This run uses the ASAP7 PDK with modified .lib files. The gates' delay, capacitance and power values were changed, so the results differ from those of the original ASAP7. The other PDK files (.lef, .gds, wire RC) are unchanged.

### src/rtl/miyajiro_pkg.sv
// rtl/miyajiro_pkg.sv - shared types and constants for the miyajiro memory arbiter
package miyajiro_pkg;

  typedef enum logic [1:0] {
    ARB_IDLE,
    ARB_ISSUE,
    ARB_WAIT,
    ARB_RESP
  } arb_state_t;

  localparam logic ARB_PORT_IF = 1'b0;
  localparam logic ARB_PORT_LS = 1'b1;

endpackage

### src/rtl/miyajiro_mem_arbiter_if.sv
// rtl/miyajiro_mem_arbiter_if.sv - request/response and memory command bundle of the arbiter
interface miyajiro_mem_arbiter_if #(
  parameter int ADDR_W = 32,
  parameter int DATA_W = 32
);
  logic                  if_req_valid;
  logic [ADDR_W-1:0]     if_req_addr;
  logic                  if_req_ready;
  logic                  if_rsp_valid;
  logic [DATA_W-1:0]     if_rsp_data;

  logic                  ls_req_valid;
  logic                  ls_req_we;
  logic [ADDR_W-1:0]     ls_req_addr;
  logic [DATA_W-1:0]     ls_req_wdata;
  logic [DATA_W/8-1:0]   ls_req_wstrb;
  logic                  ls_req_ready;
  logic                  ls_rsp_valid;
  logic [DATA_W-1:0]     ls_rsp_data;

  logic                  mem_en;
  logic                  mem_we;
  logic [ADDR_W-1:0]     mem_addr;
  logic [DATA_W-1:0]     mem_wdata;
  logic [DATA_W/8-1:0]   mem_wstrb;
  logic [DATA_W-1:0]     mem_rdata;

  // Environment side: CPU requesters plus the memory model
  modport master (
    output if_req_valid, if_req_addr,
    input  if_req_ready, if_rsp_valid, if_rsp_data,
    output ls_req_valid, ls_req_we, ls_req_addr, ls_req_wdata, ls_req_wstrb,
    input  ls_req_ready, ls_rsp_valid, ls_rsp_data,
    input  mem_en, mem_we, mem_addr, mem_wdata, mem_wstrb,
    output mem_rdata
  );

  // Arbiter side
  modport slave (
    input  if_req_valid, if_req_addr,
    output if_req_ready, if_rsp_valid, if_rsp_data,
    input  ls_req_valid, ls_req_we, ls_req_addr, ls_req_wdata, ls_req_wstrb,
    output ls_req_ready, ls_rsp_valid, ls_rsp_data,
    output mem_en, mem_we, mem_addr, mem_wdata, mem_wstrb,
    input  mem_rdata
  );

endinterface

### src/rtl/miyajiro_arb_pick.sv
// rtl/miyajiro_arb_pick.sv - winner selection between IF and LS; MIYAJIRO_ARB_RR_EN selects round-robin
module miyajiro_arb_pick
  import miyajiro_pkg::*;
(
  input  logic i_if_valid,
  input  logic i_ls_valid,
  input  logic i_last_grant,
  output logic o_grant_valid,
  output logic o_grant_port
);

  assign o_grant_valid = i_if_valid | i_ls_valid;

`ifdef MIYAJIRO_ARB_RR_EN
  // On contention grant the port that did not win last time; a lone requester always wins
  always_comb begin
    o_grant_port = ARB_PORT_IF;
    if (i_if_valid && i_ls_valid) begin
      o_grant_port = ~i_last_grant;
    end else if (i_ls_valid) begin
      o_grant_port = ARB_PORT_LS;
    end
  end
`else
  logic w_unused_last;
  assign w_unused_last = i_last_grant;

  // Fixed priority: LS beats IF
  always_comb begin
    o_grant_port = ARB_PORT_IF;
    if (i_ls_valid) begin
      o_grant_port = ARB_PORT_LS;
    end
  end
`endif

endmodule

### src/rtl/miyajiro_mem_arbiter.sv
// rtl/miyajiro_mem_arbiter.sv - single-outstanding IF/LS memory arbiter; MIYAJIRO_ARB_RR_EN enables round-robin
module miyajiro_mem_arbiter
  import miyajiro_pkg::*;
#(
  parameter int ADDR_W  = 32,
  parameter int DATA_W  = 32,
  parameter int MEM_LAT = 2
) (
  input  logic                   clk,
  input  logic                   reset_n,
  miyajiro_mem_arbiter_if.slave  bus
);

  localparam int CNT_W  = $clog2(MEM_LAT + 1);
  localparam int STRB_W = DATA_W / 8;

  arb_state_t          r_state;
  arb_state_t          w_next_state;

  logic                r_port;
  logic                r_we;
  logic [ADDR_W-1:0]   r_addr;
  logic [DATA_W-1:0]   r_wdata;
  logic [STRB_W-1:0]   r_wstrb;
  logic [CNT_W-1:0]    r_cnt;
  logic [DATA_W-1:0]   r_rsp_data;

  logic                w_grant_valid;
  logic                w_grant_port;
  logic                w_last_grant;
  logic                w_hs;

  miyajiro_arb_pick u_pick (
    .i_if_valid    (bus.if_req_valid),
    .i_ls_valid    (bus.ls_req_valid),
    .i_last_grant  (w_last_grant),
    .o_grant_valid (w_grant_valid),
    .o_grant_port  (w_grant_port)
  );

  // The granted requester sees ready in the same cycle, so any grant in IDLE is a handshake
  assign w_hs = (r_state == ARB_IDLE) && w_grant_valid;

`ifdef MIYAJIRO_ARB_RR_EN
  logic r_last_grant;

  // Remember who won the most recent handshake; starts at IF so LS wins the first contention
  always_ff @(posedge clk or negedge reset_n) begin
    if (!reset_n) begin
      r_last_grant <= ARB_PORT_IF;
    end else if (w_hs) begin
      r_last_grant <= w_grant_port;
    end
  end

  assign w_last_grant = r_last_grant;
`else
  assign w_last_grant = ARB_PORT_IF;
`endif

  // State register
  always_ff @(posedge clk or negedge reset_n) begin
    if (!reset_n) begin
      r_state <= ARB_IDLE;
    end else begin
      r_state <= w_next_state;
    end
  end

  // Next-state: accept, issue for one cycle, wait out the memory latency, respond for one cycle
  always_comb begin
    w_next_state = r_state;
    case (r_state)
      ARB_IDLE:  if (w_hs) w_next_state = ARB_ISSUE;
      ARB_ISSUE: w_next_state = ARB_WAIT;
      ARB_WAIT:  if (r_cnt == CNT_W'(1)) w_next_state = ARB_RESP;
      ARB_RESP:  w_next_state = ARB_IDLE;
      default:   w_next_state = ARB_IDLE;
    endcase
  end

  // Request latch, latency counter and response capture
  always_ff @(posedge clk or negedge reset_n) begin
    if (!reset_n) begin
      r_port     <= ARB_PORT_IF;
      r_we       <= 1'b0;
      r_addr     <= '0;
      r_wdata    <= '0;
      r_wstrb    <= '0;
      r_cnt      <= '0;
      r_rsp_data <= '0;
    end else begin
      case (r_state)
        ARB_IDLE: begin
          if (w_hs) begin
            r_port <= w_grant_port;
            if (w_grant_port == ARB_PORT_LS) begin
              r_we    <= bus.ls_req_we;
              r_addr  <= bus.ls_req_addr;
              r_wdata <= bus.ls_req_wdata;
              r_wstrb <= bus.ls_req_wstrb;
            end else begin
              r_we    <= 1'b0;
              r_addr  <= bus.if_req_addr;
              r_wdata <= '0;
              r_wstrb <= '0;
            end
          end
        end
        ARB_ISSUE: begin
          r_cnt <= CNT_W'(MEM_LAT);
        end
        ARB_WAIT: begin
          r_cnt <= r_cnt - CNT_W'(1);
          if (r_cnt == CNT_W'(1)) begin
            r_rsp_data <= r_we ? '0 : bus.mem_rdata;
          end
        end
        default: ;
      endcase
    end
  end

  // Outputs: ready only in IDLE (and never under reset), memory command only in ISSUE, response only in RESP
  always_comb begin
    bus.if_req_ready = 1'b0;
    bus.ls_req_ready = 1'b0;
    bus.if_rsp_valid = 1'b0;
    bus.if_rsp_data  = '0;
    bus.ls_rsp_valid = 1'b0;
    bus.ls_rsp_data  = '0;
    bus.mem_en       = 1'b0;
    bus.mem_we       = 1'b0;
    bus.mem_addr     = '0;
    bus.mem_wdata    = '0;
    bus.mem_wstrb    = '0;
    case (r_state)
      ARB_IDLE: begin
        if (reset_n && w_grant_valid) begin
          if (w_grant_port == ARB_PORT_LS) begin
            bus.ls_req_ready = 1'b1;
          end else begin
            bus.if_req_ready = 1'b1;
          end
        end
      end
      ARB_ISSUE: begin
        bus.mem_en    = 1'b1;
        bus.mem_we    = r_we;
        bus.mem_addr  = r_addr;
        bus.mem_wdata = r_wdata;
        bus.mem_wstrb = r_wstrb;
      end
      ARB_RESP: begin
        if (r_port == ARB_PORT_LS) begin
          bus.ls_rsp_valid = 1'b1;
          bus.ls_rsp_data  = r_rsp_data;
        end else begin
          bus.if_rsp_valid = 1'b1;
          bus.if_rsp_data  = r_rsp_data;
        end
      end
      default: ;
    endcase
  end

endmodule

### src/flat_wrapper.sv
// flat-port wrapper written by rule: the top's interface ports become plain ports
module miyajiro_mem_arbiter_flat import miyajiro_pkg::*;
#(
  parameter int ADDR_W  = 32,
  parameter int DATA_W  = 32,
  parameter int MEM_LAT = 2
)
  (clk, reset_n, bus_if_req_valid, bus_if_req_addr, bus_if_req_ready, bus_if_rsp_valid, bus_if_rsp_data, bus_ls_req_valid, bus_ls_req_we, bus_ls_req_addr, bus_ls_req_wdata, bus_ls_req_wstrb, bus_ls_req_ready, bus_ls_rsp_valid, bus_ls_rsp_data, bus_mem_en, bus_mem_we, bus_mem_addr, bus_mem_wdata, bus_mem_wstrb, bus_mem_rdata);
  miyajiro_mem_arbiter_if #(.ADDR_W(ADDR_W), .DATA_W(DATA_W)) bus_i ();
  input  logic clk;
  input  logic reset_n;
  input wire logic [$bits(bus_i.if_req_valid)-1:0] bus_if_req_valid;
  input wire logic [$bits(bus_i.if_req_addr)-1:0] bus_if_req_addr;
  output wire logic [$bits(bus_i.if_req_ready)-1:0] bus_if_req_ready;
  output wire logic [$bits(bus_i.if_rsp_valid)-1:0] bus_if_rsp_valid;
  output wire logic [$bits(bus_i.if_rsp_data)-1:0] bus_if_rsp_data;
  input wire logic [$bits(bus_i.ls_req_valid)-1:0] bus_ls_req_valid;
  input wire logic [$bits(bus_i.ls_req_we)-1:0] bus_ls_req_we;
  input wire logic [$bits(bus_i.ls_req_addr)-1:0] bus_ls_req_addr;
  input wire logic [$bits(bus_i.ls_req_wdata)-1:0] bus_ls_req_wdata;
  input wire logic [$bits(bus_i.ls_req_wstrb)-1:0] bus_ls_req_wstrb;
  output wire logic [$bits(bus_i.ls_req_ready)-1:0] bus_ls_req_ready;
  output wire logic [$bits(bus_i.ls_rsp_valid)-1:0] bus_ls_rsp_valid;
  output wire logic [$bits(bus_i.ls_rsp_data)-1:0] bus_ls_rsp_data;
  output wire logic [$bits(bus_i.mem_en)-1:0] bus_mem_en;
  output wire logic [$bits(bus_i.mem_we)-1:0] bus_mem_we;
  output wire logic [$bits(bus_i.mem_addr)-1:0] bus_mem_addr;
  output wire logic [$bits(bus_i.mem_wdata)-1:0] bus_mem_wdata;
  output wire logic [$bits(bus_i.mem_wstrb)-1:0] bus_mem_wstrb;
  input wire logic [$bits(bus_i.mem_rdata)-1:0] bus_mem_rdata;
  assign bus_i.if_req_valid = bus_if_req_valid;
  assign bus_i.if_req_addr = bus_if_req_addr;
  assign bus_if_req_ready = bus_i.if_req_ready;
  assign bus_if_rsp_valid = bus_i.if_rsp_valid;
  assign bus_if_rsp_data = bus_i.if_rsp_data;
  assign bus_i.ls_req_valid = bus_ls_req_valid;
  assign bus_i.ls_req_we = bus_ls_req_we;
  assign bus_i.ls_req_addr = bus_ls_req_addr;
  assign bus_i.ls_req_wdata = bus_ls_req_wdata;
  assign bus_i.ls_req_wstrb = bus_ls_req_wstrb;
  assign bus_ls_req_ready = bus_i.ls_req_ready;
  assign bus_ls_rsp_valid = bus_i.ls_rsp_valid;
  assign bus_ls_rsp_data = bus_i.ls_rsp_data;
  assign bus_mem_en = bus_i.mem_en;
  assign bus_mem_we = bus_i.mem_we;
  assign bus_mem_addr = bus_i.mem_addr;
  assign bus_mem_wdata = bus_i.mem_wdata;
  assign bus_mem_wstrb = bus_i.mem_wstrb;
  assign bus_i.mem_rdata = bus_mem_rdata;
  miyajiro_mem_arbiter #(.ADDR_W(ADDR_W), .DATA_W(DATA_W), .MEM_LAT(MEM_LAT)) u_core (.clk(clk), .reset_n(reset_n), .bus(bus_i));
endmodule
### config.mk
export PLATFORM = asap7
export DESIGN_NAME = miyajiro_mem_arbiter_flat
export DESIGN_NICKNAME = d
export VERILOG_FILES = /design/src/rtl/miyajiro_pkg.sv /design/src/rtl/miyajiro_mem_arbiter_if.sv /design/src/rtl/miyajiro_arb_pick.sv /design/src/rtl/miyajiro_mem_arbiter.sv /design/src/flat_wrapper.sv
export SDC_FILE = /design/constraint.sdc
export NUM_CORES = 1
export LEC_CHECK = 0
export ABC_AREA = 1
export ABC_CLOCK_PERIOD_IN_PS = 152
export BC_NLDM_LIB_FILES = /design/modified/asap7sc7p5t_AO_RVT_FF_nldm_211120.lib /design/modified/asap7sc7p5t_INVBUF_RVT_FF_nldm_220122.lib /design/modified/asap7sc7p5t_OA_RVT_FF_nldm_211120.lib /design/modified/asap7sc7p5t_SIMPLE_RVT_FF_nldm_211120.lib /design/modified/asap7sc7p5t_SEQ_RVT_FF_nldm_220123.lib
export BUFFER_PORTS_ARGS = -buffer_cell BUFx4_ASAP7_75t_R
export CORE_ASPECT_RATIO = 0.6
export CORE_MARGIN = 1
export CORE_UTILIZATION = 27
export CORNER = BC
export CTS_CLUSTER_DIAMETER = 10
export DETAILED_ROUTE_END_ITERATION = 8
export PLACE_DENSITY_LB_ADDON = 0.3
export SKIP_LAST_GASP = 1
export SYNTH_ARGS = -nofsm -noshare
export SYNTH_HDL_FRONTEND = slang
export SYNTH_SLANG_ARGS = --single-unit
### constraint.sdc
# times in ps, capacitances in fF
create_clock -name clk -period 152 [get_ports clk]
set_input_delay 15.2 -clock clk [delete_from_list [all_inputs] [get_ports clk]]
set_output_delay 15.2 -clock clk [all_outputs]
set_load 2 [all_outputs]
### asap7_excerpts/config.mk
# Some lines of asap7/config.mk
# The design's config.mk overrides what is set with ?=.
export DONT_USE_CELLS          = *x1p*_ASAP7* *xp*_ASAP7*
export DONT_USE_CELLS          += SDF* ICG*
export PLACE_DENSITY ?= 0.60
export MIN_ROUTING_LAYER       ?= M2
export MIN_CLK_ROUTING_LAYER   ?= M4
export MAX_ROUTING_LAYER       ?= M7
### asap7_excerpts/tech.lef
# Some lines of asap7/lef/asap7_tech_1x_201209.lef
LAYER M1
  TYPE ROUTING ;
  DIRECTION VERTICAL ;
  PITCH 0.036 ;
  WIDTH 0.018 ;
END M1
LAYER M2
  TYPE ROUTING ;
  DIRECTION HORIZONTAL ;
  WIDTH 0.018 ;
  PITCH 0.045 0.036 ;
END M2
LAYER M3
  TYPE ROUTING ;
  DIRECTION VERTICAL ;
  PITCH 0.036 ;
  WIDTH 0.018 ;
END M3
LAYER M4
  TYPE ROUTING ;
  DIRECTION HORIZONTAL ;
  PITCH 0.048 ;
  WIDTH 0.024 ;
END M4
LAYER M5
  TYPE ROUTING ;
  DIRECTION VERTICAL ;
  PITCH 0.048 ;
  WIDTH 0.024 ;
END M5
LAYER M6
  TYPE ROUTING ;
  DIRECTION HORIZONTAL ;
  PITCH 0.064 ;
  WIDTH 0.032 ;
END M6
LAYER M7
  TYPE ROUTING ;
  DIRECTION VERTICAL ;
  PITCH 0.064 ;
  WIDTH 0.032 ;
  TYPE ROUTING ;
  DIRECTION VERTICAL ;
END M7
# Some lines of asap7/lef/asap7sc7p5t_28_R_1x_220121a.lef
SITE asap7sc7p5t
  CLASS CORE ;
  SIZE 0.054 BY 0.270 ;
END asap7sc7p5t
### asap7_excerpts/setRC.tcl
# Some lines of asap7/setRC.tcl
# kohm/um and fF/um, for estimates until the routed wires are extracted.
set_layer_rc -layer M2 -resistance 4.62311E-02 -capacitance 1.84542E-01
set_layer_rc -layer M3 -resistance 3.63251E-02 -capacitance 1.53955E-01
set_layer_rc -layer M4 -resistance 2.03083E-02 -capacitance 1.89434E-01
set_layer_rc -layer M5 -resistance 1.93005E-02 -capacitance 1.71593E-01
set_layer_rc -layer M6 -resistance 1.18619E-02 -capacitance 1.76146E-01
set_layer_rc -layer M7 -resistance 1.25311E-02 -capacitance 1.47030E-01
set_wire_rc -signal -resistance 3.23151E-02 -capacitance 1.73323E-01
set_wire_rc -clock -resistance 5.13971E-02 -capacitance 1.44549E-01
### asap7_excerpts/modified/cells.lib
/* modified .lib: these are not the original PDK's values */
/* Excerpt of the modified library that the flow read. It holds, for a selection of cell families,
   the type with the most total area after synthesis of run 1. Some cells of the worst setup path
   after layout of run 1 are included. Some of that path's arcs have their delay table, with only
   the index points near the path's slews and loads. The other tables are samples, cut to their
   first index points. Units and nominal conditions, the same in each file, are given once. Other
   cells, attributes and tables are omitted. */
/* /design/modified/asap7sc7p5t_INVBUF_RVT_FF_nldm_220122.lib (modified) */
library (asap7sc7p5t_INVBUF_RVT_FF_nldm_211120) {
  delay_model : table_lookup;
  capacitive_load_unit (1,ff);
  leakage_power_unit : "1pW";
  time_unit : "1ps";
  voltage_unit : "1V";
  nom_voltage : 0.77;
  lu_table_template (delay_template_7x7_x1) {
    variable_1 : input_net_transition;
    variable_2 : total_output_net_capacitance;
  }
  cell (BUFx10_ASAP7_75t_R) {
    area : 0.20412;
    pin (Y) {
      direction : output;
      function : "A";
      max_capacitance : 368.64;
      timing () {
        related_pin : "A";
        timing_sense : positive_unate;
        timing_type : combinational;
        cell_fall (delay_template_7x7_x1) {
          index_1 ("20, 40");
          index_2 ("5.76, 11.52");
          values ( \
            "13.5783, 14.9688", \
            "17.261, 18.7077" \
          );
        }
      }
    }
    pin (A) {
      direction : input;
      capacitance : 1.17515;
    }
  }
  cell (BUFx2_ASAP7_75t_R) {
    area : 0.0729;
    leakage_power () {
      value : 137.426;
    }
    pin (Y) {
      direction : output;
      function : "A";
      max_capacitance : 92.16;
    }
    pin (A) {
      direction : input;
      capacitance : 0.507797;
    }
  }
  cell (BUFx6f_ASAP7_75t_R) {
    area : 0.1458;
    pin (Y) {
      direction : output;
      function : "A";
      max_capacitance : 184.32;
      timing () {
        related_pin : "A";
        timing_sense : positive_unate;
        timing_type : combinational;
        cell_rise (delay_template_7x7_x1) {
          index_1 ("10, 20");
          index_2 ("5.76, 11.52, 23.04");
          values ( \
            "9.38945, 11.2822, 14.7877", \
            "11.0501, 12.9511, 16.4778" \
          );
        }
        cell_fall (delay_template_7x7_x1) {
          index_1 ("5, 10");
          index_2 ("2.88, 5.76");
          values ( \
            "7.58037, 8.64045", \
            "8.68731, 9.73967" \
          );
        }
      }
    }
    pin (A) {
      direction : input;
      capacitance : 1.17318;
    }
  }
  cell (INVx1_ASAP7_75t_R) {
    area : 0.04374;
    leakage_power () {
      value : 63.2754;
    }
    pin (Y) {
      direction : output;
      function : "!A";
      max_capacitance : 46.08;
      timing () {
        related_pin : "A";
        timing_sense : negative_unate;
        timing_type : combinational;
        cell_rise (delay_template_7x7_x1) {
          index_1 ("5, 10");
          index_2 ("0.72, 1.44");
          values ( \
            "4.27289, 5.8976", \
            "5.48885, 7.2811" \
          );
        }
      }
    }
    pin (A) {
      direction : input;
      capacitance : 0.50595;
    }
  }
}
/* /design/modified/asap7sc7p5t_OA_RVT_FF_nldm_211120.lib (modified) */
library (asap7sc7p5t_OA_RVT_FF_nldm_211120) {
  lu_table_template (delay_template_7x7_x1) {
    variable_1 : input_net_transition;
    variable_2 : total_output_net_capacitance;
  }
  power_lut_template (power_template_7x7_x1) {
    variable_1 : input_transition_time;
    variable_2 : total_output_net_capacitance;
  }
  cell (OAI21x1_ASAP7_75t_R) {
    area : 0.11664;
    leakage_power () {
      value : 193.222;
    }
    pin (Y) {
      direction : output;
      function : "(!A1 * !A2) + (!B)";
      max_capacitance : 46.08;
      timing () {
        related_pin : "A1";
        timing_sense : negative_unate;
        timing_type : combinational;
        cell_rise (delay_template_7x7_x1) {
          index_1 ("5, 10, 20");
          index_2 ("0.72, 1.44, 2.88");
          values ( \
            "4.11701, 5.15162, 7.15338", \
            "4.92994, 5.94832, 7.9562", \
            "6.28663, 7.54623, 9.69705" \
          );
        }
      }
      internal_power () {
        related_pin : "B";
        when : "(!A1 * A2)";
        rise_power (power_template_7x7_x1) {
          index_1 ("5, 10");
          index_2 ("0.72, 1.44, 2.88");
          values ( \
            "0.479714, 0.48899, 0.501891", \
            "0.468601, 0.474198, 0.486025" \
          );
        }
      }
    }
    pin (A1) {
      direction : input;
      capacitance : 1.33835;
    }
    pin (A2) {
      direction : input;
      capacitance : 1.16523;
    }
    pin (B) {
      direction : input;
      capacitance : 1.4892;
    }
  }
}
/* /design/modified/asap7sc7p5t_SIMPLE_RVT_FF_nldm_211120.lib (modified) */
library (asap7sc7p5t_SIMPLE_RVT_FF_nldm_250407) {
  lu_table_template (delay_template_7x7) {
    variable_1 : input_net_transition;
    variable_2 : total_output_net_capacitance;
  }
  power_lut_template (power_template_7x7) {
    variable_1 : input_transition_time;
    variable_2 : total_output_net_capacitance;
  }
  cell (AND3x1_ASAP7_75t_R) {
    area : 0.08748;
    cell_leakage_power : 85.1166;
    leakage_power () {
      value : 85.1166;
    }
    pin (Y) {
      direction : output;
      function : "(A * B * C)";
      max_capacitance : 46.08;
      timing () {
        related_pin : "C";
        timing_sense : positive_unate;
        timing_type : combinational;
        cell_rise (delay_template_7x7) {
          index_1 ("10, 20");
          index_2 ("0.72, 1.44, 2.88");
          values ( \
            "11.2165, 12.8547, 15.6611", \
            "11.9716, 13.6153, 16.4293" \
          );
        }
      }
      internal_power () {
        related_pin : "C";
        rise_power (power_template_7x7) {
          index_1 ("5, 10");
          index_2 ("0.72, 1.44, 2.88");
          values ( \
            "0.554051, 0.569097, 0.587254", \
            "0.537714, 0.552598, 0.570811" \
          );
        }
      }
    }
    pin (A) {
      direction : input;
      capacitance : 0.601056;
    }
    pin (B) {
      direction : input;
      capacitance : 0.563451;
    }
    pin (C) {
      direction : input;
      capacitance : 0.593784;
    }
  }
  cell (NAND2x1_ASAP7_75t_R) {
    area : 0.08748;
    cell_leakage_power : 175.255;
    leakage_power () {
      value : 175.255;
    }
    pin (Y) {
      direction : output;
      function : "(!A) + (!B)";
      max_capacitance : 46.08;
      timing () {
        related_pin : "A";
        timing_sense : negative_unate;
        timing_type : combinational;
        cell_rise (delay_template_7x7) {
          index_1 ("5, 10, 20");
          index_2 ("0.72, 1.44");
          values ( \
            "6.04885, 7.61062", \
            "7.3273, 8.8984", \
            "9.58955, 11.4589" \
          );
        }
      }
    }
    pin (A) {
      direction : input;
      capacitance : 0.787655;
    }
    pin (B) {
      direction : input;
      capacitance : 0.788801;
    }
  }
  cell (NOR2x1_ASAP7_75t_R) {
    area : 0.08748;
    cell_leakage_power : 67.4332;
    leakage_power () {
      value : 67.4332;
    }
    pin (Y) {
      direction : output;
      function : "(!A * !B)";
      max_capacitance : 46.08;
    }
    pin (A) {
      direction : input;
      capacitance : 1.22017;
    }
    pin (B) {
      direction : input;
      capacitance : 1.23669;
    }
  }
  cell (NOR2x2_ASAP7_75t_R) {
    area : 0.1458;
    pin (Y) {
      direction : output;
      function : "(!A * !B)";
      max_capacitance : 92.16;
      timing () {
        related_pin : "B";
        timing_sense : negative_unate;
        timing_type : combinational;
        cell_rise (delay_template_7x7) {
          index_1 ("5, 10, 20");
          index_2 ("2.88, 5.76");
          values ( \
            "5.56796, 8.19547", \
            "6.60986, 9.24883", \
            "8.30629, 11.4126" \
          );
        }
      }
    }
    pin (A) {
      direction : input;
      capacitance : 2.36131;
    }
    pin (B) {
      direction : input;
      capacitance : 2.49377;
    }
  }
  cell (TIEHIx1_ASAP7_75t_R) {
    area : 0.04374;
    cell_leakage_power : 1.22808;
    leakage_power () {
      value : 1.22808;
    }
    pin (H) {
      direction : output;
      function : "1";
    }
  }
  cell (XNOR2x2_ASAP7_75t_R) {
    area : 0.16038;
    cell_leakage_power : 296.381;
    leakage_power () {
      value : 296.381;
    }
    pin (Y) {
      direction : output;
      function : "(A * B) + (!A * !B)";
      max_capacitance : 92.16;
      timing () {
        related_pin : "A";
        timing_sense : non_unate;
        timing_type : combinational;
        cell_rise (delay_template_7x7) {
          index_1 ("5, 10");
          index_2 ("1.44, 2.88, 5.76");
          values ( \
            "12.6485, 14.0316, 16.5148", \
            "13.3533, 14.7397, 17.2204" \
          );
        }
      }
    }
    pin (A) {
      direction : input;
      capacitance : 0.81168;
    }
    pin (B) {
      direction : input;
      capacitance : 0.760755;
    }
  }
}
/* /design/modified/asap7sc7p5t_SEQ_RVT_FF_nldm_220123.lib (modified) */
library (asap7sc7p5t_SEQ_RVT_FF_nldm_220123) {
  lu_table_template (delay_template_7x7) {
    variable_1 : input_net_transition;
    variable_2 : total_output_net_capacitance;
  }
  power_lut_template (passive_power_template_7x1) {
    variable_1 : input_transition_time;
  }
  cell (DFFASRHQNx1_ASAP7_75t_R) {
    area : 0.37908;
    leakage_power () {
      value : 251.686;
    }
    pin (QN) {
      direction : output;
      function : "IQN";
      max_capacitance : 46.08;
      timing () {
        related_pin : "CLK";
        timing_sense : non_unate;
        timing_type : rising_edge;
        cell_fall (delay_template_7x7) {
          index_1 ("10, 20");
          index_2 ("1.44, 2.88, 5.76");
          values ( \
            "38.6197, 44.4309, 53.2909", \
            "41.192, 47.0112, 55.8716" \
          );
        }
      }
    }
    pin (CLK) {
      direction : input;
      capacitance : 0.553467;
      internal_power () {
        when : "(!D * !RESETN * !SETN * !QN)";
        rise_power (passive_power_template_7x1) {
          index_1 ("5, 10, 20");
          values ( \
            "0.64224, 0.632947, 0.623946" \
          );
        }
      }
    }
    pin (D) {
      direction : input;
      capacitance : 0.685772;
    }
    pin (RESETN) {
      direction : input;
      capacitance : 0.8832;
    }
    pin (SETN) {
      direction : input;
      capacitance : 1.28091;
    }
    ff (IQN,IQNN) {
      clear : "!SETN";
      clocked_on : "CLK";
      next_state : "!D";
      preset : "!RESETN";
    }
  }
}
Results with the modified .lib:
Cells and area after synthesis of run 1, for the excerpt's cell types

Cells by type:

| library cell                 | count | area (µm²) |
|---|---|---|
| DFFASRHQNx1                  | 106   | 40.182 |
| OAI21x1                      | 206   | 24.028 |
| AND3x1                       | 134   | 11.722 |
| INVx1                        | 175   | 7.654 |
| NAND2x1                      | 69    | 6.036 |
| BUFx2                        | 39    | 2.843 |
| BUFx6f                       | 7     | 1.021 |
| NOR2x1                       | 5     | 0.437 |
| XNOR2x2                      | 2     | 0.321 |
| NOR2x2                       | 2     | 0.292 |
| TIEHIx1                      | 1     | 0.044 |
| types not in the excerpt (9) | 70    | 7.684 |
| total                        | 816   | 102.264 |

Worst setup path after layout of run 1, arc by arc

Extracted parasitics: loads include the wires, and delays are computed at the effective capacitance, not at the whole load.

Path kind: register to output
Clock arrival at the launching flip-flop: 28.0 ps

Arc by arc:

| library cell | arc       | transitions  | input wire delay (ps) | input slew (ps) | fanout | output load (fF) | cell delay (ps) |
|---|---|---|---|---|---|---|---|
| DFFASRHQNx1  | CLK to QN | rise to fall | 0.0                   | 10.9            | 2      | 1.92             | 40.7 |
| BUFx10       | A to Y    | fall to fall | 0.1                   | 20.3            | 4      | 5.77             | 13.5 |
| BUFx6f       | A to Y    | fall to fall | 0.7                   | 5.8             | 1      | 3.03             | 7.6 |
| NOR2x2       | B to Y    | fall to rise | 0.6                   | 4.5             | 4      | 3.90             | 6.2 |
| BUFx6f       | A to Y    | rise to rise | 0.4                   | 10.9            | 4      | 8.44             | 9.7 |
| BUFx12f      | A to Y    | rise to rise | 0.3                   | 8.5             | 7      | 6.95             | 7.8 |
| AND3x1       | C to Y    | rise to rise | 2.9                   | 10.6            | 1      | 0.64             | 11.1 |
| BUFx4        | A to Y    | rise to rise | 0.1                   | 6.0             | 1      | 2.11             | 11.4 |

Data arrival time: 141.4 ps
Data required time: 136.8 ps
Slack: -4.6 ps

Results with the modified .lib:
==> results of run 1 <==
## synth_stat cells
| master | instances | share of area (%) |
|---|---|---|
| BUFx4f_ASAP7_75t_R | 5 | 0.57 |
| AND3x1_ASAP7_75t_R | 134 | 11 |
| TIEHIx1_ASAP7_75t_R | 1 | 0.043 |
| NAND2x1_ASAP7_75t_R | 69 | 5.9 |
| INVx1_ASAP7_75t_R | 175 | 7.5 |
| OAI21x1_ASAP7_75t_R | 206 | 23 |
| OA21x2_ASAP7_75t_R | 32 | 3.2 |
| BUFx6f_ASAP7_75t_R | 7 | 1.0 |
| AND2x2_ASAP7_75t_R | 2 | 0.17 |
| BUFx12f_ASAP7_75t_R | 3 | 0.77 |
| BUFx2_ASAP7_75t_R | 39 | 2.8 |
| BUFx3_ASAP7_75t_R | 20 | 1.7 |
| NAND2x2_ASAP7_75t_R | 5 | 0.71 |
| NOR2x1_ASAP7_75t_R | 5 | 0.43 |
| XNOR2x2_ASAP7_75t_R | 2 | 0.31 |
| XOR2x2_ASAP7_75t_R | 1 | 0.16 |
| INVx4_ASAP7_75t_R | 1 | 0.086 |
| AND2x4_ASAP7_75t_R | 1 | 0.14 |
| NOR2x2_ASAP7_75t_R | 2 | 0.29 |
| DFFASRHQNx1_ASAP7_75t_R | 106 | 39 |
## power by group through the flow
stage          clock (µW)  sequential (µW)  combinational [µW]
4_1_cts               849             3410                4580
2_1_floorplan           0             3440                3530
6_report              824             3400                4810
3_5_place_dp            0             3450                4380
3_3_place_gp            0             3450                4360
5_1_grt               882             3420                5040
## tightest hold or removal path, stage by stage
cell                 delay, ps
BUFx2_ASAP7_75t_R            7
BUFx4_ASAP7_75t_R           11
INVx1_ASAP7_75t_R            5
OAI21x1_ASAP7_75t_R          3
## routing by layer
layer | GRT usage [%] | part of all wire (%) | vias up | wire length [µm]
M1 | - | - | 3548 | -
M2 | 18.4 | 41 | 4863 | 1210
M3 | 14.0 | 44 | 513 | 1310
M4 | 3.80 | 11 | 167 | 324
M5 | 2.16 | 4.5 | 0 | 135
M6 | 0 | 0 | 0 | 0
M7 | 0 | 0 | - | 0
## sequential cells by signal, indices dropped and copies added, names as in the netlist
name and count:
u_core.r_port 1, u_core.r_rsp_data 32, u_core.r_we 1, u_core.r_cnt 2
u_core.r_wstrb 4, u_core.r_addr 32, u_core.r_state 2, u_core.r_wdata 32
## worst min path at each step
stage,startpoint,endpoint,cells past startpoint
final,bus_ls_req_wstrb[1],u_core.r_wstrb[1]$_DFFE_PN0P_,4
after global routing,bus_mem_rdata[18],u_core.r_rsp_data[18]$_DFFE_PN0P_,4
after CTS,bus_mem_rdata[30],u_core.r_rsp_data[30]$_DFFE_PN0P_,4
after detailed placement,reset_n,u_core.r_rsp_data[9]$_DFFE_PN0P_,1
after global placement,reset_n,u_core.r_rsp_data[9]$_DFFE_PN0P_,1
after floorplan,reset_n,u_core.r_addr[0]$_DFFE_PN0P_,0
## stage by stage
step	instances	TNS [ps]	cell area [µm²]	setup slack [ps]	total power, µW
5_1_grt	1472	-686	154	-10.3	9350
3_3_place_gp	1269	0	136	23.9	7810
2_1_floorplan	921	0	107	36.8	6960
4_1_cts	1454	0	151	0.458	8840
6_report	1472	-179	154	-4.56	9040
3_5_place_dp	1269	0	136	22.9	7830
## cells in the final DEF (no fill, tap or decap), drive strengths merged
master and n:
BUF 508, OAI21 206, INV 182, AND3 134
DFFASRHQN 106, TIEHI 106, NAND2 74, OA21 32
NOR2 7, AND2 3, XNOR2 2, XOR2 1
CKINVDC 1
## final cells by class
cell class	instances	area [µm²]	share of cell area (%)
Clock buffer	9	1.57	1.02
Clock inverter	7	0.991	0.642
Inverter	176	7.84	5.08
Multi-Input combinational cell	459	47.4	30.7
Sequential cell	106	40.2	26.0
Tap cell	110	3.21	2.08
Tie cell	106	4.64	3.00
Timing Repair Buffer	499	48.6	31.5
## cell families (layout without fill, tap and decap cells)
family          count (synthesis)  in the layout
buf+inv                       250            691
compound gates                238            238
simple gates                  218            218
flops                         106            106
xor+xnor                        3              3
other cells                     1            106
## timing repair
action                                  in CTS  in global routing
gates cloned                                 1                  7
pin swaps                                    0                 51
endpoints found under the hold margin      119                  3
endpoints found under the setup margin     128                126
setup buffers                                3                  8
resized for setup                            9                 78
hold buffers                               165                  3
==> metrics.cfg, run 1 <==
[logic_synthesis]
synth_compound_gate_area_share_pct = 26.7
synth_simple_gate_area_share_pct = 19.1
synthesized_area_fraction_occupied_by_xor_and_xnor_cells_pct = 0.470
synth-adder-area-share_pct = 0
ys_seq_elements = 106
synthDistinctLibCells = 20
yosys_warning_count = 1
synth.cell_area_um2 = 102
synth.avg_cell_area_um2 = 0.125
synthesis.instances = 816
synth_comb_area_leader = compound AO/OA/AOI/OAI gates
ys_seq_area_share_pct = 39.3

[grt]
groute.usage.overall_pct = 7.79
grt_start_max_net_pins = 51
grt-ovfl-total = 0
first_global_vias = 8790
first_pass_grt_wire_length_um = 4550

[drt]
first_iter_violations = 145
vias_per_cell = 6.18
drt-wirelength-per-cell_um = 2.03
final_antenna_net_count = 0
dr_pass1_iterations = 4
vias = 9091
remaining_drc_errors = 0
routed_wire_length_um = 2980

[floorplan]
total_number_of_placement_rows = 55
chipHeight_um = 17.1
die-area_um2 = 463
io_pins = 275
core-area_um2 = 372
initial_core_util_pct = 27.5
die_w_um = 27.1

[cts]
clock_transition_at_the_registers_of_the_reported_paths_ps = 11
cts_tree = built
root_buffer_master = BUFx8_ASAP7_75t_R
htree_num_levels = 3
clk-insertion-delay-late_ps = 28
clock_tree.buffer_depth = 2
cts_num_sinks = 106
cts_inserted_buffers = 9

[worst_setup_path]
crit_start = u_core.r_state[1]$_DFFE_PN0P_
rr_worst_depth = 6
setup.worst_path.end_class = output pin
critPathSlowestCell = DFFASRHQNx1_ASAP7_75t_R
worst_path_most_repeated_cell = BUFx6f_ASAP7_75t_R
timing.rr.start = u_core.r_state[1]$_DFFE_PN0P_
regToRegSetupSlack_ps = 4
worst_path_required_ps = 137
path_buf_inv = 5
timing.critical_path.cells = BUFx10 > BUFx6f > NOR2x2 > BUFx6f > BUFx12f > AND3x1 > BUFx4
critical_path_cell_count = 7
timing.rr.end = u_core.r_wdata[21]$_DFFE_PN0P_
path_max_fanout = 7
worst-setup-path-type = reg2out
crit_end = bus_ls_rsp_data[7]
critPathTopFamily = buffers and inverters
crit_path_max_incr_delay_ps = 41
startpoint_class = register
critical_path_arrival_ps = 141

[outcome]
violated_checks = setup timing
outcome = finished with violations

[layout]
diodes = 0
synthToLayoutAreaGrowth_pct = 51.0
drive_gt1_share_pct = 41.3
nets_finish = 1494
final_util_pct = 41.5
layout_fillers = 1901

[power_and_ir_drop]
power.ir.vdd_worst_v = 0.0144
powerDensity_nw_per_um2 = 58500
p_comb_share_pct = 53.2
total_switching_power_uw = 3160
clockPowerShare_pct = 9.1
power.static_leakage_uw = 0.142
share_seq_of_total_power_pct = 37.6
cell_internal_pwr_uw = 5880
sw_frac_of_total_pct = 35.0

[sta]
layout_worst_path_cycle_share_pct = 103
hold_slack_ps = 1.41
max_freq_mhz = 6390
unrepaired_setup_endpoints_after_global_routing = yes
min_period_ps = 157
timing_worst_slew_pin_value_ps = 102
finalSetupViolations = 70
timing.slew.headroom_pct = 68.1
finalHoldViolCount = 0
worst_clock_skew_ps = 2.26
maxSlewViolCount = 0
setup_slack_ps = -4.56

[placement]
io_buffer_count = 274
gpl.final_weighted_congestion = 0.543
detailedPlacementHpwl_um = 2130

[flow_run]
max_cap_violations = 0

[min_path]
type_of_the_most_critical_hold_path = in2reg

No activity file was read; power rests on OpenSTA's default activity.
==> inputs of run 2 (changes only) <==
--- a/config.mk
+++ b/config.mk
@@ -9,9 +9,11 @@
 export ABC_CLOCK_PERIOD_IN_PS = 152
 export BC_NLDM_LIB_FILES = /design/modified/asap7sc7p5t_AO_RVT_FF_nldm_211120.lib /design/modified/asap7sc7p5t_INVBUF_RVT_FF_nldm_220122.lib /design/modified/asap7sc7p5t_OA_RVT_FF_nldm_211120.lib /design/modified/asap7sc7p5t_SIMPLE_RVT_FF_nldm_211120.lib /design/modified/asap7sc7p5t_SEQ_RVT_FF_nldm_220123.lib
 export BUFFER_PORTS_ARGS = -buffer_cell BUFx4_ASAP7_75t_R
+export CELL_PAD_IN_SITES_DETAIL_PLACEMENT = 1
+export CELL_PAD_IN_SITES_GLOBAL_PLACEMENT = 1
 export CORE_ASPECT_RATIO = 0.6
 export CORE_MARGIN = 1
-export CORE_UTILIZATION = 27
+export CORE_UTILIZATION = 40
 export CORNER = BC
 export CTS_CLUSTER_DIAMETER = 10
 export DETAILED_ROUTE_END_ITERATION = 8
Results with the modified .lib:
==> metrics.cfg, run 2 (synthesis gave the netlist of run 1 again) <==
[outcome]
outcome = finished with violations
violated_checks = setup timing

[cts]
cts_tree = built
clock_tree.buffer_depth = 2  ; unchanged
root_buffer_master = BUFx4_ASAP7_75t_R
cts_num_sinks = 106  ; unchanged
htree_num_levels = 3  ; unchanged
clk-insertion-delay-late_ps = 33  ; +5 ps
cts_inserted_buffers = 9  ; unchanged
clock_transition_at_the_registers_of_the_reported_paths_ps = 16  ; +5 ps

[sta]
layout_worst_path_cycle_share_pct = 102  ; -1.5 points
finalSetupViolations = 23  ; -67%
timing_worst_slew_pin_value_ps = 106  ; +4.38 ps
setup_slack_ps = -2.32  ; +2.24 ps
timing.slew.headroom_pct = 66.8  ; -1.4 points
maxSlewViolCount = 0  ; unchanged
finalHoldViolCount = 0  ; unchanged
unrepaired_setup_endpoints_after_global_routing = yes
worst_clock_skew_ps = 2.61  ; +0.352 ps
min_period_ps = 154  ; -2.24 ps
max_freq_mhz = 6480  ; +1.4%

[power_and_ir_drop]
power.static_leakage_uw = 0.144  ; +0.95%
power.ir.vdd_worst_v = 0.0174  ; +21%
powerDensity_nw_per_um2 = 57900  ; -1.1%
total_power_uw = 9040  ; about the same

[layout]
layout_fillers = 2022  ; +6.4%
diodes = 0  ; unchanged
layout_top_registers = u_core.r_addr (32), u_core.r_rsp_data (32), u_core.r_wdata (32)
synthToLayoutAreaGrowth_pct = 52.7
nets_finish = 1533  ; +2.6%
final_util_pct = 62.5  ; +21 points
final_common_cell = BUFx4_ASAP7_75t_R
mostFrequentLayoutCells = BUFx4_ASAP7_75t_R, BUFx2_ASAP7_75t_R, OAI21x1_ASAP7_75t_R
multiInputGateArea_um2 = 47.6  ; +0.55%
drive_gt1_share_pct = 43.0  ; +1.7 points
register_area_um2 = 40.2  ; unchanged

[drt]
first_iter_violations = 207  ; +43%
final_antenna_net_count = 0  ; unchanged
vias = 9625  ; +5.9%
dr_pass1_iterations = 4  ; unchanged
drt-wirelength-per-cell_um = 2.17  ; +7.3%
vias_per_cell = 6.46  ; +4.5%
routed_wire_length_um = 3240  ; +8.7%
remaining_drc_errors = 0  ; unchanged

[grt]
first_pass_grt_wire_length_um = 4840  ; +6.4%
grt-ovfl-total = 0  ; unchanged
first_global_vias = 9186  ; +4.5%
grt_start_max_net_pins = 88  ; +73%
groute.usage.overall_pct = 11.6  ; +3.8 points

[floorplan]
total_number_of_placement_rows = 45  ; -18%
core-area_um2 = 250  ; -33%
die_w_um = 22.6  ; -17%
io_pins = 275  ; unchanged
chipHeight_um = 14.4  ; -16%
initial_core_util_pct = 40.9  ; +13 points
die-area_um2 = 326  ; -30%

[worst_setup_path]
path_buf_inv = 4  ; -1
startpoint_class = register
crit_path_max_incr_delay_ps = 39  ; -2 ps
path_max_fanout = 6  ; -1
timing.critical_path.cells = BUFx6f > BUFx12f > NOR2x2 > BUFx6f > AND3x1 > BUFx4
critical_path_arrival_ps = 139  ; -2 ps
setup.worst_path.end_class = output pin
worst-setup-path-type = reg2out
worst_path_most_repeated_cell = BUFx6f_ASAP7_75t_R
worst_path_required_ps = 137  ; about the same
critPathTopFamily = buffers and inverters
critPathSlowestCell = DFFASRHQNx1_ASAP7_75t_R

[placement]
io_buffer_count = 274  ; unchanged
gpl.final_weighted_congestion = 0.559  ; +2.9%
detailedPlacementHpwl_um = 2090  ; -1.9%

[min_path]
type_of_the_most_critical_hold_path = in2reg

[flow_run]
max_cap_violations = 0  ; unchanged

run 2: cell types whose count changed in the layout (fill, tap and decap cells not counted), moves of 2 or more:
cell                 previous run  this run
BUFx4f_ASAP7_75t_R             47        42
BUFx4_ASAP7_75t_R             227       242
BUFx16f_ASAP7_75t_R             0         2
BUFx3_ASAP7_75t_R              26        18
BUFx8_ASAP7_75t_R               9         1
BUFx2_ASAP7_75t_R             168       210
BUFx6f_ASAP7_75t_R             24        30
run 2: stage by stage:
stage	setup TNS [ps]	setup WS, ps	instance area, µm²	cells	hold WS, ps
2_1_floorplan	0	36.8	107	921	-0.351
3_3_place_gp	0	28.6	134	1241	19.3
3_5_place_dp	0	28.4	134	1241	19.3
4_1_cts	0	0.554	152	1469	0.180
5_1_grt	-383	-8.13	156	1491	0.132
6_report	-15.3	-2.32	156	1491	1.85
run 2: worst register-to-register path, stage by stage, from the launching register on:
cell,delay (ps)
DFFASRHQNx1_ASAP7_75t_R,39
BUFx6f_ASAP7_75t_R,10
BUFx12f_ASAP7_75t_R,8
BUFx6f_ASAP7_75t_R,8
BUFx6f_ASAP7_75t_R,8
INVx1_ASAP7_75t_R,10
NAND2x2_ASAP7_75t_R,7
BUFx6f_ASAP7_75t_R,13
OAI21x1_ASAP7_75t_R,30
OAI21x1_ASAP7_75t_R,3
run 2: final timing paths:
path,start,cells past startpoint,slack [ps],end
setup reg to reg,u_core.r_state[1]$_DFFE_PN0P_,9,3,u_core.r_rsp_data[20]$_DFFE_PN0P_
max in group asynchronous,reset_n,3,112,u_core.r_wdata[27]$_DFFE_PN0P_
hold / removal,bus_ls_req_addr[31],5,2,u_core.r_addr[31]$_DFFE_PN0P_
min in group asynchronous,reset_n,3,3,u_core.r_addr[29]$_DFFE_PN0P_
setup / recovery,u_core.r_state[1]$_DFFE_PN0P_,6,-2,bus_if_rsp_data[11]
hold reg to reg,u_core.r_wdata[24]$_DFFE_PN0P_,3,34,u_core.r_wdata[24]$_DFFE_PN0P_
run 2: layout make-up:
cell class,instances,share of cell area [%]
multi-input cells,460,30.5
tie cells,106,2.97
clock buffers,13,1.05
repair buffers,537,32.9
clock inverters,3,0.196
inverters,176,4.99
well taps,90,1.68
flip-flops and latches,106,25.7
run 2: repair_timing:
item / 4_1_cts / 5_1_grt
gates resized for setup: 9 / 77
cloned: 0 / 12
setup buffers: 6 / 6
endpoints found under the hold margin: 121 / 4
setup endpoints to repair: 114 / 92
hold buffers: 206 / 4
pin swaps: 1 / 17
run 2: where the power goes:
| part | switching, µW | internal (µW) |
|---|---|---|
| Clock | 383 | 348 |
| Combinational | 2680 | 2230 |
| Sequential | 128 | 3270 |
run 2: routing by layer:
metal	wire length [µm]	vias to the layer above	global-route usage (%)	share of wire, %
M1	-	3627	-	-
M2	1180	5218	26.0	36
M3	1580	601	23.0	49
M4	331	179	4.35	10
M5	155	0	3.50	4.8
M6	0	0	0	0
M7	0	-	0	0
==> inputs of run 3 (changes only) <==
--- a/config.mk
+++ b/config.mk
@@ -6,14 +6,14 @@
 export NUM_CORES = 1
 export LEC_CHECK = 0
 export ABC_AREA = 1
-export ABC_CLOCK_PERIOD_IN_PS = 152
+export ABC_CLOCK_PERIOD_IN_PS = 125
 export BC_NLDM_LIB_FILES = /design/modified/asap7sc7p5t_AO_RVT_FF_nldm_211120.lib /design/modified/asap7sc7p5t_INVBUF_RVT_FF_nldm_220122.lib /design/modified/asap7sc7p5t_OA_RVT_FF_nldm_211120.lib /design/modified/asap7sc7p5t_SIMPLE_RVT_FF_nldm_211120.lib /design/modified/asap7sc7p5t_SEQ_RVT_FF_nldm_220123.lib
 export BUFFER_PORTS_ARGS = -buffer_cell BUFx4_ASAP7_75t_R
 export CELL_PAD_IN_SITES_DETAIL_PLACEMENT = 1
 export CELL_PAD_IN_SITES_GLOBAL_PLACEMENT = 1
 export CORE_ASPECT_RATIO = 0.6
 export CORE_MARGIN = 1
-export CORE_UTILIZATION = 40
+export CORE_UTILIZATION = 36
 export CORNER = BC
 export CTS_CLUSTER_DIAMETER = 10
 export DETAILED_ROUTE_END_ITERATION = 8
==> constraint.sdc (replaced) <==
# times in ps, capacitances in fF
create_clock -name clk -period 125 [get_ports clk]
set_input_delay 12.5 -clock clk [delete_from_list [all_inputs] [get_ports clk]]
set_output_delay 12.5 -clock clk [all_outputs]
set_load 2 [all_outputs]
Results with the modified .lib:
==> metrics.cfg, run 3 (synthesis gave the netlist of run 1 again) <==
[outcome]
outcome = finished with violations
violated_checks = setup timing

[drt]
dr_pass1_iterations = 2  ; -2
drt-wirelength-per-cell_um = 2.21  ; +1.4%
routed_wire_length_um = 3400  ; +4.8%
vias = 9784  ; +1.7%
first_iter_violations = 140  ; -32%
vias_per_cell = 6.35  ; -1.6%
remaining_drc_errors = 0  ; unchanged
final_antenna_net_count = 0  ; unchanged

[layout]
multiInputGateArea_um2 = 48.4  ; +1.5%
final_common_cell = BUFx4_ASAP7_75t_R
diodes = 0  ; unchanged
mostFrequentLayoutCells = BUFx4_ASAP7_75t_R, OAI21x1_ASAP7_75t_R, BUFx2_ASAP7_75t_R
register_area_um2 = 40.2  ; unchanged
synthToLayoutAreaGrowth_pct = 62.4
final_area_um2 = 166  ; +6.4%
drive_gt1_share_pct = 45.2  ; +2.2 points
layout_top_registers = u_core.r_addr (32), u_core.r_rsp_data (32), u_core.r_wdata (32)
layout_fillers = 2130  ; +5.3%
nets_finish = 1576  ; +2.8%

[sta]
worst_clock_skew_ps = 2.73  ; +0.120 ps
maxSlewViolCount = 0  ; unchanged
timing.slew.headroom_pct = 66.1  ; -0.70 points
finalHoldViolCount = 0  ; unchanged
min_period_ps = 142
unrepaired_setup_endpoints_after_global_routing = yes
timing_worst_slew_pin_value_ps = 109  ; +2.23 ps
setup_slack_ps = -17.2  ; -14.9 ps
max_freq_mhz = 7030
layout_worst_path_cycle_share_pct = 114
finalSetupViolations = 221  ; +860%

[floorplan]
total_number_of_placement_rows = 48  ; +6.7%
chipHeight_um = 15.1  ; +4.7%
initial_core_util_pct = 36.3  ; -4.6 points
core-area_um2 = 281  ; +13%
die-area_um2 = 358  ; +9.8%
io_pins = 275  ; unchanged
die_w_um = 23.8  ; +4.9%

[placement]
io_buffer_count = 274  ; unchanged
dp_slack_ps = -0.598  ; -29.0 ps
gpl.final_weighted_congestion = 0.550  ; -1.6%
placement.cell_area_um2 = 138  ; +2.6%
detailedPlacementHpwl_um = 2190  ; +4.9%

[grt]
grt_start_max_net_pins = 59  ; -33%
first_global_vias = 9671  ; +5.3%
first_pass_grt_wire_length_um = 5190  ; +7.1%
grt-ovfl-total = 0  ; unchanged
groute.usage.overall_pct = 11.5  ; -0.15 points

[worst_setup_path]
critPathSlowestCell = DFFASRHQNx1_ASAP7_75t_R
path_max_fanout = 9  ; +3
critical_path_arrival_ps = 130  ; -9 ps
worst_path_required_ps = 113  ; -24 ps
critPathTopFamily = buffers and inverters
worst-setup-path-type = reg2out
startpoint_class = register
crit_path_max_incr_delay_ps = 35  ; -4 ps
timing.rr.start = u_core.r_state[0]$_DFFE_PN0P_
path_buf_inv = 3  ; -1
crit_start = u_core.r_state[1]$_DFFE_PN0P_
setup.worst_path.end_class = output pin
timing.critical_path.cells = BUFx3 > NOR2x2 > BUFx2 > AND3x1 > BUFx4

[power_and_ir_drop]
power.ir.vdd_worst_v = 0.0231  ; +33%
power.static_leakage_uw = 0.161  ; +12%
powerDensity_nw_per_um2 = 74300  ; +28%

[cts]
cts_inserted_buffers = 9  ; unchanged
clk-insertion-delay-late_ps = 28  ; -4 ps
root_buffer_master = BUFx8_ASAP7_75t_R
clock_tree.buffer_depth = 2  ; unchanged
clock_transition_at_the_registers_of_the_reported_paths_ps = 14  ; -2 ps
cts_tree = built
htree_num_levels = 3  ; unchanged
cts_num_sinks = 106  ; unchanged

[flow_run]
max_cap_violations = 0  ; unchanged

[min_path]
type_of_the_most_critical_hold_path = in2reg
worst_hold_startpoint = bus_ls_req_addr[7]

[run 3: cell types whose count changed in the layout (fill, tap and decap cells not counted), sizes merged]
cell / change
INV: +1
NOR2: +1
BUF: +40
CKINVDC: +1
[run 3: timing repair]
| action | 4_1_cts | 5_1_grt |
|---|---|---|
| endpoints found under the hold margin | 119 | 1 |
| setup endpoints to repair | 151 | 238 |
| setup buffers | 14 | 11 |
| gates cloned | 15 | 9 |
| pin swaps | 4 | 41 |
| gates resized for setup | 97 | 62 |
| hold buffers | 203 | 1 |
[run 3: routing by layer]
layer  vias up  GRT usage, %  wire (µm)
M2        5290          25.4       1280
M7           -             0          0
M4         181          4.23        299
M5           0          3.27        152
M3         599          23.0       1670
M1        3714             -          -
M6           0             0          0
[run 3: layout make-up]
type                       instances  share of cell area (%)
inverter                         176                    4.73
tie                              106                    2.79
timing repair inverter             2                   0.140
tap                               96                    1.69
sequential                       106                    24.2
clock buffer                      13                    1.30
timing repair buffer             577                    35.7
multi-input combinational        461                    29.1
clock inverter                     3                   0.307
[run 3: path summary, 6_finish.rpt]
path | end | slack, ps | cells after the start
worst max-delay path | bus_if_rsp_data[12] | -17 | 5
worst min-delay path | u_core.r_addr[7]$_DFFE_PN0P_ | 3 | 5
worst max register to register | u_core.r_we$_DFFE_PN0P_ | -9 | 9
worst min register to register | u_core.r_wdata[28]$_DFFE_PN0P_ | 35 | 3
max in group asynchronous | u_core.r_wdata[14]$_DFFE_PN0P_ | 83 | 3
min in group asynchronous | u_core.r_addr[3]$_DFFE_PN0P_ | 3 | 3
[run 3: metrics by stage]
stage	total power (µW)	util, %	hold slack (ps)	setup TNS, ps	instances
2_1_floorplan	8470	-	-3.05	0	921
3_3_place_gp	9720	48.9	16.3	0	1272
3_5_place_dp	9780	48.9	16.2	-2.11	1272
4_1_cts	11800	57.4	0.0174	-1641	1520
5_1_grt	12700	59.0	2.39	-3648	1540
6_report	12300	59.0	2.99	-2230	1540
[run 3: worst min-delay path: cells and delay by family]
kind                   cells  cell delay, ps
and+or+nand+nor            1               4
buffers and inverters      2              18
AOI/OAI and AO/OA          2               9
[run 3: where the power goes]
group	leakage (µW)	internal (µW)	switching, µW
sequential	0.0158	4000	145
combinational	0.142	3670	3470
clock	0.00346	570	488
